==> src/rtl/div_cnt_prog_if.sv <==
// rtl/div_cnt_prog_if.sv - control/status bundle for the programmable clock divider
interface div_cnt_prog_if #(
  parameter int CNT_W = 8
);
  logic             en;
  logic [CNT_W-1:0] div_in;
  logic             div_load;
  logic             clk_out;
  logic             tick;
  logic [CNT_W-1:0] div_cur;

  modport master (
    output en, div_in, div_load,
    input  clk_out, tick, div_cur
  );

  modport slave (
    input  en, div_in, div_load,
    output clk_out, tick, div_cur
  );
endinterface

==> src/rtl/div_cnt_prog.sv <==
// rtl/div_cnt_prog.sv - runtime-programmable integer clock divider with tick strobe
// Optional 50% duty for odd divisors when DIV_CNT_PROG_ODD_DUTY50_EN is defined.
module div_cnt_prog #(
  parameter int CNT_W       = 8,
  parameter int DIV_DEFAULT = 4
) (
  input logic           clk,
  input logic           rst,
  div_cnt_prog_if.slave bus
);
  localparam logic [CNT_W-1:0] DIV_RST = (DIV_DEFAULT < 2) ? CNT_W'(2) : CNT_W'(DIV_DEFAULT);

  function automatic logic [CNT_W-1:0] clamp(input logic [CNT_W-1:0] x);
    return (x < CNT_W'(2)) ? CNT_W'(2) : x;
  endfunction

  logic [CNT_W-1:0] cnt;
  logic [CNT_W-1:0] div_cur;
  logic [CNT_W-1:0] pend;
  logic [CNT_W-1:0] half;
  logic [CNT_W-1:0] div_new;
  logic             pend_valid;
  logic             clk_out_reg;
  logic             tick_reg;
  logic             wrap;
  logic             half_hit;

  assign half     = div_cur >> 1;
  assign wrap     = bus.en && (cnt == div_cur - CNT_W'(1));
  assign half_hit = bus.en && (cnt == half - CNT_W'(1));
  assign div_new  = clamp(bus.div_in);

  always_ff @(posedge clk) begin
    if (rst) begin
      cnt         <= '0;
      clk_out_reg <= 1'b0;
      tick_reg    <= 1'b0;
      div_cur     <= DIV_RST;
      pend        <= '0;
      pend_valid  <= 1'b0;
    end else begin
      if (bus.en) begin
        cnt <= wrap ? '0 : cnt + CNT_W'(1);
      end

      if (wrap) begin
        clk_out_reg <= 1'b1;
      end else if (half_hit) begin
        clk_out_reg <= 1'b0;
      end

      tick_reg <= wrap;

      if (bus.div_load) begin
        pend       <= div_new;
        pend_valid <= 1'b1;
      end

      // A load on the wrap edge takes effect immediately and supersedes any pending value.
      if (wrap) begin
        if (bus.div_load) begin
          div_cur <= div_new;
        end else if (pend_valid) begin
          div_cur <= pend;
        end
        pend_valid <= 1'b0;
      end
    end
  end

`ifdef DIV_CNT_PROG_ODD_DUTY50_EN
  logic q_neg;

  // Half-cycle delayed copy stretches the high phase by half a clk period for odd divisors.
  always_ff @(negedge clk) begin
    if (rst) begin
      q_neg <= 1'b0;
    end else begin
      q_neg <= clk_out_reg;
    end
  end

  assign bus.clk_out = div_cur[0] ? (clk_out_reg | q_neg) : clk_out_reg;
`else
  assign bus.clk_out = clk_out_reg;
`endif

  assign bus.tick    = tick_reg;
  assign bus.div_cur = div_cur;
endmodule

==> src/flat_wrapper.sv <==
// flat-port wrapper written by rule: the top's interface ports become plain ports
module div_cnt_prog_flat 
#(
  parameter int CNT_W       = 8,
  parameter int DIV_DEFAULT = 4
)
  (clk, rst, bus_en, bus_div_in, bus_div_load, bus_clk_out, bus_tick, bus_div_cur);
  div_cnt_prog_if #(.CNT_W(CNT_W)) bus_i ();
  input logic clk;
  input logic rst;
  input wire logic [$bits(bus_i.en)-1:0] bus_en;
  input wire logic [$bits(bus_i.div_in)-1:0] bus_div_in;
  input wire logic [$bits(bus_i.div_load)-1:0] bus_div_load;
  output wire logic [$bits(bus_i.clk_out)-1:0] bus_clk_out;
  output wire logic [$bits(bus_i.tick)-1:0] bus_tick;
  output wire logic [$bits(bus_i.div_cur)-1:0] bus_div_cur;
  assign bus_i.en = bus_en;
  assign bus_i.div_in = bus_div_in;
  assign bus_i.div_load = bus_div_load;
  assign bus_clk_out = bus_i.clk_out;
  assign bus_tick = bus_i.tick;
  assign bus_div_cur = bus_i.div_cur;
  div_cnt_prog #(.CNT_W(CNT_W), .DIV_DEFAULT(DIV_DEFAULT)) u_core (.clk(clk), .rst(rst), .bus(bus_i));
endmodule
==> config.mk <==
export PLATFORM = asap7
export DESIGN_NAME = div_cnt_prog_flat
export DESIGN_NICKNAME = d
export VERILOG_FILES = /design/src/rtl/div_cnt_prog_if.sv /design/src/rtl/div_cnt_prog.sv /design/src/flat_wrapper.sv
export SDC_FILE = /design/constraint.sdc
export NUM_CORES = 1
export LEC_CHECK = 0
export BUFFER_PORTS_ARGS = -buffer_cell BUFx2_ASAP7_75t_R
export CAP_MARGIN = 5
export CELL_PAD_IN_SITES_DETAIL_PLACEMENT = 1
export CELL_PAD_IN_SITES_GLOBAL_PLACEMENT = 2
export CORE_ASPECT_RATIO = 0.7
export CORE_MARGIN = 1.2
export CORE_UTILIZATION = 41
export CORNER = BC
export DETAILED_ROUTE_END_ITERATION = 6
export PLACE_DENSITY_LB_ADDON = 0.25
export SLEW_MARGIN = 20
export SYNTH_ARGS = -nofsm -noshare
export SYNTH_HDL_FRONTEND = slang
export SYNTH_SLANG_ARGS = --single-unit
==> constraint.sdc <==
# times in ps, capacitances in fF
create_clock -name clk -period 620 [get_ports clk]
set_input_delay 31 -clock clk [delete_from_list [all_inputs] [get_ports clk]]
set_output_delay 31 -clock clk [all_outputs]
set_load 2 [all_outputs]
Word-level counts from Yosys, hierarchy flattened
Index checks and enable logic that the tools add are counted.
Operators by class
  add/sub/neg operators: 3
  $mul: 0
  divide/modulo/power cells: 0
  magnitude comparators: 1
  equal/unequal tests: 2
  shift-type cells: 0
  muxes and demuxes: 6
  bitwise operators: 0
  reduce and logical (&&, ||, !) cells: 6
Operator list (count)
  $mux 8: 4
  $eq 8x8->1: 2
  $add 8x1->8 const B: 1
  $lt 8x2->1 const B: 1
  $sub 7x1->8 const B: 1
  $sub 8x1->8 const B: 1
  $reduce_bool 2->1: 2
  $logic_and 1x1->1: 2
  $mux 1: 2
  $reduce_and 2->1: 1
  $reduce_or 2->1: 1
Word-level totals
  flip-flop bits (word level): 27
  bits in latches: 0
  bits in writable memories: 0
  bits in read-only memories: 0
  input port bits: 12
  output and inout port bits: 10
  logic and storage cells: 24
  memories: 0

Longest topological paths before layout
Gate-level depths: netlist (run 1).
  depth in word-level cells: 5
  mapped depth: 9
  depth with buffers taken out: 6

Worst setup path before layout (run 1)
Ideal clock, no wire load.
  path kind: flip-flop to flip-flop
  start point: register u_core.div_cur[1] (netlist: u_core.bus.div_cur[1])
  end point: register u_core.div_cur[7] (netlist: u_core.bus.div_cur[7])
  setup time: 15.0 ps
  arrival: 226.2 ps
  data required time: 605.0 ps
  setup slack: 378.8 ps
  stages on the path, launching flop included: 10
  buffers on the path: 3
  clock period less this slack: 241.2 ps
  path through: DFFHQNx1 -> BUFx6f -> AND4x2 -> AND4x1 -> XNOR2x2 -> OR4x1 -> BUFx6f -> BUFx12f -> OAI21x1 -> OA21x2
On the way
  cells in the longest elaborated chain, start to end: 4
Ends and longest elaborated chain
  start, declared: RTL line div_cnt_prog.sv:18  | logic [CNT_W-1:0] div_cur;
  start signal, assigned: RTL line div_cnt_prog.sv:62  | div_cur <= div_new;
  start signal, assigned: RTL line div_cnt_prog.sv:64  | div_cur <= pend;
  $sub 8x1->8: RTL line div_cnt_prog.sv:29  | assign wrap = bus.en && (cnt == div_cur - CNT_W'(1));
  $eq 8x8->1: RTL line div_cnt_prog.sv:29
  $logic_and 1x1->1: RTL line div_cnt_prog.sv:29
  $reduce_and 2->1 (no source line)
Every way passes these cells.
A chain may end at the register's enable or synchronous reset.

Final worst setup path (run 1)
  start point: register u_core.div_cur[1] (netlist: u_core.bus.div_cur[1])
  end point: register u_core.div_cur[2] (netlist: u_core.bus.div_cur[2])
The elaborated chain is that of the path after synthesis.

==> flow_metrics.tcl, run 1 <==
set metrics [dict create \
    status "finished, final reports clean" \
    fmax_mhz 3490 \
    dpl.hpwl_um 349 \
    drive_above_1_share_pct 39.9 \
    ys_async_sr_fraction_pct 0 \
    ant_nets 0 \
    wl_per_cell_um 1.90 \
    hold_path_class "input port to flip-flop" \
    antenna_cells 0 \
    worst_slew_pin_slew_ps 114 \
    area_growth_pct 4.47 \
    die_x_um 11.6 \
    nNetsFinal 206 \
    start_util_pct 42.9 \
    syn_area_um2 24.5 \
    required_ps 652 \
    grt_pass1_vias 1552 \
    dieArea_um2 103 \
    cts.sinks 27 \
    synth_area_per_cell_um2 0.132 \
    fin_crit_sh_pct 46.2 \
    synthDistinctLibCells 30 \
    first_pass_iters 3 \
    reg_top3 "u_core.bus.div_cur: 8 flops, u_core.cnt: 8 flops, u_core.pend: 8 flops" \
    clock_latency_ps 39 \
    postCtsSetupBuffers 0 \
    drtIter0Drc 47 \
    place.gp.congestion 0.539 \
    yosys_warnings 1 \
    synth_nets 198 \
    p_leak_nw 16.8 \
    clockRootBuffer "BUFx2" \
    synth_top_area_cell "DFFHQNx1" \
    ys_ff_latch 27 \
    power.density_nw_per_um2 5640 \
    rsz0062_at_grt "false" \
    finalHoldViolCount 0 \
    end_kind "flip-flop" \
    cts_buffers 3 \
    fin_tns_setup_ps 0 \
    placed_cells 235 \
    netlist_instances 186 \
    stdcell_count 239 \
    port_buffers 21 \
    worstPathArrival_ps 319 \
    vias_per_cell 6.59 \
    ys.flop_type "DFFHQNx1" \
    cts_tree "built" \
    vias 1575 \
    cts_hold_buf 0 \
    drc 0 \
    slew_headroom_pct 64.5 \
    std_cell_rows 23 \
    wl_um 453 \
    setup_viol 0 \
    path_clk_slew_ps 33 \
    dieHeight_um 8.86 \
    period_needed_ps 286 \
    grt_pass1_wl_um 743 \
    synth_top_cell_area_share_pct 32.2 \
    track_usage_pct 5.51 \
    max_cap_viol_count 0 \
    maxSlewViolCount 0 \
    crit_fanout 16 \
    h-tree-depth 1 \
    critPathLaunchType "flip-flop" \
    cts_max_path_buffers 2 \
    skew_ps 4.15 \
    post_cts_resized 0 \
    io_pins 22 \
    yosys-top-cells-area "DFFHQNx1, XNOR2x2, OA21x2" \
    synth_seq_area_share_pct 32.2 \
    fin_ws_ps 334 \
    place_ws_ps 336 \
    grt_overflow 0 \
    ir_drop_v 0.00208 \
    grt_max_degree 17 \
    coreArea_um2 57.0 \
    worstSetupPathType "flip-flop to flip-flop" \
]
path summary, 6_finish.rpt:
check,cells past startpoint,start,end,slack (ps)
max,6,u_core.bus.div_cur[1],u_core.bus.div_cur[2],334
min,2,bus_div_load,u_core.pend_valid,10
max reg2reg,6,u_core.bus.div_cur[1],u_core.bus.div_cur[2],334
min reg2reg,1,u_core.pend[1],u_core.pend[1],43
placed cells by master, fill, tap and decap left out, types with 4 or more instances in the layout:
| master | count |
|---|---|
| AND3x1 | 12 |
| AOI21x1 | 4 |
| XNOR2x2 | 10 |
| XOR2x2 | 4 |
| NAND2x1 | 10 |
| XNOR2x1 | 5 |
| BUFx2 | 25 |
| AND2x2 | 8 |
| OR4x1 | 4 |
| AND4x1 | 4 |
| DFFHQNx1 | 27 |
| AO21x1 | 5 |
| OR2x2 | 4 |
| OA21x2 | 12 |
| OAI21x1 | 9 |
| OA211x2 | 9 |
| OR3x1 | 6 |
| INVx1 | 20 |
worst max-delay path, stage by stage (launching register included):
cell and delay (ps):
DFFHQNx1 71, AND4x2 47, AND4x1 25, XNOR2x2 28, OR4x1 67, NAND2x1 21
AO21x1 16
final cells by class:
type                       instances  area, um^2
fill                             377        31.4
tap                               46        1.34
timing repair buffer              21        1.53
clock buffer                       4       0.292
multi-input combinational        121        13.6
inverter                          20       0.875
sequential                        27        7.87
through the flow:
step                cell area, um^2  power, mW  hold slack (ps)  utilization [%]
floorplan                      24.5      0.115             27.9                -
global placement               25.3      0.117             41.0             44.3
detailed placement             25.3      0.118             41.9             44.3
CTS                            25.6      0.145             9.38             44.8
global route                   25.6      0.148             8.31             44.8
finish                         25.6      0.144             10.2             44.8
routing by layer:
layer,share of wire (%),global-route usage [%],vias up,wire [um]
M5,4.9,1.93,0,22
M6,0,0,0,0
M7,0,0,-,0
M2,46,13.7,880,209
M1,-,-,630,-
M3,42,9.61,50,192
M4,6.2,1.66,15,28
cells by family (layout without fill, tap and decap cells):
kind of cell / count (synthesis) / count (layout) / share of synthesized area (%)
and+or+nand+nor: 58 / 58 / 22.6
AOI/OAI and AO/OA: 44 / 44 / 20.4
buffers and inverters: 38 / 45 / 12.0
DFF: 27 / 27 / 32.2
xor gates and xnor gates: 19 / 19 / 12.8
report_power, final:
part	switching (mW)	total, mW	internal (mW)
clock	0.0205	0.0292	0.00871
combinational	0.0160	0.0367	0.0207
sequential	0.00675	0.0782	0.0714
total	0.0432	0.144	0.101
cells in the mapped netlist (all sizes together), types with 3 or more instances:
cell    number
DFFHQN      27
INV         20
BUF         18
XNOR2       15
AND3        12
OA21        12
NAND2       10
OA211        9
OAI21        9
AND2         8
AND4         7
OR3          6
AO21         5
AOI21        4
OR2          4
OR4          4
XOR2         4
NOR2         3
(Power assumes the default switching activity.)
==> run 2: changes to the inputs <==
Settings changed: CORE_UTILIZATION 41 to 35.
Clock period 620 ps to 260 ps, I/O delays scaled along.
==> flow_metrics.tcl, run 2 (same netlist as run 1, synthesis figures left out) <==
set metrics [dict create \
    period_needed_ps 239 \
    p_leak_nw 18.4 \
    antenna_cells 0 \
    maxSlewViolCount 0 \
    hold_path_class "input port to flip-flop" \
    vias 1603 \
    status "finished, final reports clean" \
    nNetsFinal 224 \
    dieHeight_um 9.39 \
    stdcell_count 261 \
    start_util_pct 36.5 \
    coreArea_um2 67.1 \
    ir_drop_v 0.00351 \
    fin_ws_ps 21.4 \
    end_kind "flip-flop" \
    power.density_nw_per_um2 12900 \
    min_to "u_core.cnt[1]" \
    port_buffers 21 \
    ant_nets 0 \
    max_cap_viol_count 0 \
    fillerInstances 419 \
    grt_overflow 0 \
    mostFrequentLayoutCells "BUFx2, DFFHQNx1, INVx1, AND3x1, OA21x2" \
    reg_top3 "u_core.bus.div_cur: 8 flops, u_core.cnt: 8 flops, u_core.pend: 8 flops" \
    worstPathCellList "XOR2x2, OR4x1, AO221x2, OR4x1, BUFx3, OAI21x1, OA21x2" \
    h-tree-depth 1 \
    setup_viol 0 \
    drc 0 \
    fmax_mhz 4190 \
    area_growth_pct 10.9 \
    skew_ps 4.05 \
    cts_max_path_buffers 2 \
    fin_tns_setup_ps 0 \
    worstSetupPathType "flip-flop to flip-flop" \
    dpl.hpwl_um 369 \
    finalPower_uw 350 \
    rr_endpoint "u_core.bus.div_cur[4]" \
    r2r_slack_ps 21 \
    worst_slew_pin_slew_ps 54.8 \
    track_usage_pct 5.02 \
    grt_pass1_wl_um 754 \
    finalHoldViolCount 0 \
    fin_area_um2 27.1 \
    dieArea_um2 116 \
    drtIter0Drc 57 \
    worstPathArrival_ps 268 \
    rsz0062_at_grt "false" \
    io_pins 22 \
    postCtsSetupBuffers 0 \
    r2r_start "u_core.bus.div_cur[1]" \
    cts.sinks 27 \
    clock_latency_ps 38 \
    cts_tree "built" \
    first_pass_iters 3 \
    drive_above_1_share_pct 45.0 \
    hold_start "bus_en" \
    cpMaxStageDelayCell "DFFHQNx1" \
    placed_cells 249 \
    grt_max_degree 17 \
    place.gp.congestion 0.547 \
    cts_buffers 3 \
    cp_common_cell "OR4x1" \
    cp-startpoint "u_core.bus.div_cur[1]" \
    fin_crit_sh_pct 91.8 \
    slew_headroom_pct 82.9 \
    critPathLaunchType "flip-flop" \
    clockRootBuffer "BUFx2" \
    place_ws_ps 21.1 \
    r2r_cells 7 \
    vias_per_cell 6.14 \
    wl_per_cell_um 1.76 \
    wl_um 460 \
    final_common_cell "BUFx2" \
    dpl_cell_area_um2 26.3 \
    die_x_um 12.4 \
    post_cts_resized 0 \
    required_ps 290 \
    crit_fanout 16 \
    min_delay_path_depth 3 \
    path_clk_slew_ps 34 \
    crit_path_max_incr_delay_ps 61 \
    std_cell_rows 25 \
    grt_pass1_vias 1632 \
]
-- run 2: where the power goes --
group	internal [mW]	total, mW	switching [mW]
Clock	0.0208	0.0688	0.0481
Combinational	0.0549	0.0992	0.0442
Sequential	0.170	0.182	0.0117
-- run 2: how the worst max path moves through the flow --
| stage | end | slack (ps) | depth (start not counted) |
|---|---|---|---|
| global placement | u_core.bus.div_cur[2] | 24 | 7 |
| finish | u_core.bus.div_cur[4] | 21 | 7 |
| global route | u_core.bus.div_cur[4] | 13 | 7 |
| CTS | u_core.bus.div_cur[4] | 22 | 7 |
| detailed placement | u_core.bus.div_cur[2] | 21 | 7 |
| floorplan | u_core.bus.div_cur[7] | 19 | 9 |
-- run 2: critical path, delay by kind of cell (launching register included) --
| kind | cells | cell delay [ps] |
|---|---|---|
| flops | 1 | 61 |
| compound gates | 3 | 56 |
| simple gates | 2 | 51 |
| xor+xnor | 1 | 32 |
| buf+inv | 1 | 27 |
-- run 2: metal layers --
metal	vias up	wire length [um]	global-route usage, %
M2	861	202	12.1
M3	59	199	9.14
M4	18	33	1.31
M5	0	25	1.94
M7	-	0	0
M1	665	-	-
M6	0	0	0
-- run 2: metrics by stage --
step / hold WS [ps] / util (%)
final: 2.30 / 40.5
after global routing: 1.27 / 40.5
after CTS: 1.46 / 40.5
after detailed placement: 36.1 / 39.2
after global placement: 36.1 / 39.2
after floorplan: 9.87 / -
-- run 2: repair_timing --
| action | in CTS | in global routing |
|---|---|---|
| endpoints found under the setup margin | 0 | 0 |
| hold endpoints to repair | 9 | 0 |
| hold buffers | 8 | 0 |
-- run 2: layout make-up --
class                           instances  area [um^2]  share of cell area, %
Multi-Input combinational cell        121         13.6                   50.3
Sequential cell                        27         7.87                   29.0
Timing Repair Buffer                   39         2.99                   11.0
Tap cell                               50         1.46                   5.37
Inverter                               20        0.875                   3.22
Clock buffer                            4        0.292                   1.07
==> run 3: changes to the inputs <==
--- a/config.mk
+++ b/config.mk
@@ -15,4 +15,5 @@
 export CORNER = BC
+export CTS_CLUSTER_SIZE = 30
 export DETAILED_ROUTE_END_ITERATION = 6
-export PLACE_DENSITY_LB_ADDON = 0.25
+export PLACE_DENSITY = 0.76
 export SLEW_MARGIN = 20
==> constraint.sdc (replaced) <==
# times in ps, capacitances in fF
create_clock -name clk -period 260 [get_ports clk]
set_input_delay 0 -clock clk [delete_from_list [all_inputs] [get_ports clk]]
set_output_delay 0 -clock clk [all_outputs]
set_load 2 [all_outputs]
==> flow_metrics.tcl, run 3 (same netlist as run 1, synthesis figures left out) <==
set metrics [dict create \
    mostFrequentLayoutCells "BUFx2, DFFHQNx1, INVx1, AND3x1, OA21x2" \
    setup_viol 0 \
    dieHeight_um 9.39 \
    holdWs_ps 0.786 \
    power.density_nw_per_um2 13500 \
    clockRootBuffer "BUFx2" \
    required_ps 291 \
    die_x_um 12.4 \
    drtIter0Drc 24 \
    cts.sinks 27 \
    post_cts_resized 0 \
    start_util_pct 36.5 \
    place_ws_ps 21.1 \
    drc 0 \
    finalPower_uw 377 \
    fmax_mhz 4160 \
    dpl.hpwl_um 371 \
    worstPathCellList "AND4x2, AND4x1, XNOR2x2, OR4x1, BUFx6f, OAI21x1, OA21x2" \
    track_usage_pct 5.37 \
    vias_per_cell 6.18 \
    wl_um 475 \
    end_kind "flip-flop" \
    grt_pass1_vias 1693 \
    fin_tns_setup_ps 0 \
    area_growth_pct 14.4 \
    fin_ws_ps 19.6 \
    cp_top_family "simple AND/OR/NAND/NOR gates" \
    final_util_pct 41.7 \
    cpMaxStageDelayCell "DFFHQNx1" \
    rsz0062_at_grt "false" \
    antenna_cells 0 \
    vias 1669 \
    grt_max_degree 17 \
    max_cap_viol_count 0 \
    cts_tree "built" \
    worst_slew_pin_slew_ps 83.7 \
    final_common_cell "BUFx2" \
    port_buffers 21 \
    dieArea_um2 116 \
    worstPathArrival_ps 271 \
    slew_headroom_pct 73.8 \
    status "finished, final reports clean" \
    ant_nets 0 \
    clock_latency_ps 39 \
    skew_ps 3.72 \
    cts_hold_buf 19 \
    grt_overflow 0 \
    h-tree-depth 1 \
    first_pass_iters 2 \
    coreArea_um2 67.1 \
    p_leak_nw 19.0 \
    cts_max_path_buffers 2 \
    reg_top3 "u_core.bus.div_cur: 8 flops, u_core.cnt: 8 flops, u_core.pend: 8 flops" \
    grt_pass1_wl_um 804 \
    drive_above_1_share_pct 47.3 \
    worstSetupPathType "flip-flop to flip-flop" \
    postCtsSetupBuffers 0 \
    hold_path_class "input port to flip-flop" \
    top_usage_layer "M2" \
    maxSlewViolCount 0 \
    std_cell_rows 25 \
    path_clk_slew_ps 36 \
    use_m3_pct 9.49 \
    cts_buffers 3 \
    crit_path_max_incr_delay_ps 67 \
    io_pins 22 \
    grt.m2_usage_pct 13.0 \
    critPathLaunchType "flip-flop" \
    period_needed_ps 240 \
    finalHoldViolCount 0 \
    nNetsFinal 233 \
    place.gp.congestion 0.537 \
    ir_drop_v 0.00400 \
    fillerInstances 440 \
    use_m4_pct 1.45 \
    crit_fanout 16 \
    fin_crit_sh_pct 92.5 \
    crit_buf_inv 1 \
    wl_per_cell_um 1.76 \
]
==> run 3: cell count changes in the layout (fill, tap and decap cells not counted), sizes merged <==
cell,change
BUF,+9
==> run 3: through the flow <==
stage | instances | cell area [um^2]
floorplan | 186 | 24.5
global placement | 247 | 26.1
detailed placement | 247 | 26.1
CTS | 270 | 28.0
global route | 270 | 28.0
finish | 270 | 28.0
==> run 3: tightest hold or removal path: cells and delay by family <==
kind | cells | cell delay, ps
buffers and inverters | 2 | 36
AOI/OAI and AO/OA | 1 | 16
==> run 3: final timing paths <==
check	slack [ps]	end	from	depth (start not counted)
max reg2reg	20	u_core.bus.div_cur[6]	u_core.bus.div_cur[1]	7
min reg2reg	44	u_core.pend[1]	u_core.pend[1]	1
min	0.8	u_core.pend[1]	rst	3
max	20	u_core.bus.div_cur[6]	u_core.bus.div_cur[1]	7
==> run 3: per-layer routing <==
layer	wire, um	vias up
M4	27	22
M3	206	55
M6	0	0
M2	215	909
M1	-	683
M7	0	-
M5	26	0
==> run 3: area by class of cell <==
type / count / area [um^2] / area share, %
Clock buffer: 4 / 0.452 / 1.62
Sequential cell: 27 / 7.87 / 28.1
Timing Repair Buffer: 48 / 3.67 / 13.1
Inverter: 20 / 0.875 / 3.13
Multi-Input combinational cell: 121 / 13.6 / 48.8
Tap cell: 50 / 1.46 / 5.21
==> run 3: power breakdown <==
part           leakage [nW]  internal, mW  switching [mW]
clock                 0.359        0.0422          0.0503
sequential             4.36         0.170          0.0129
combinational          14.3        0.0570          0.0441
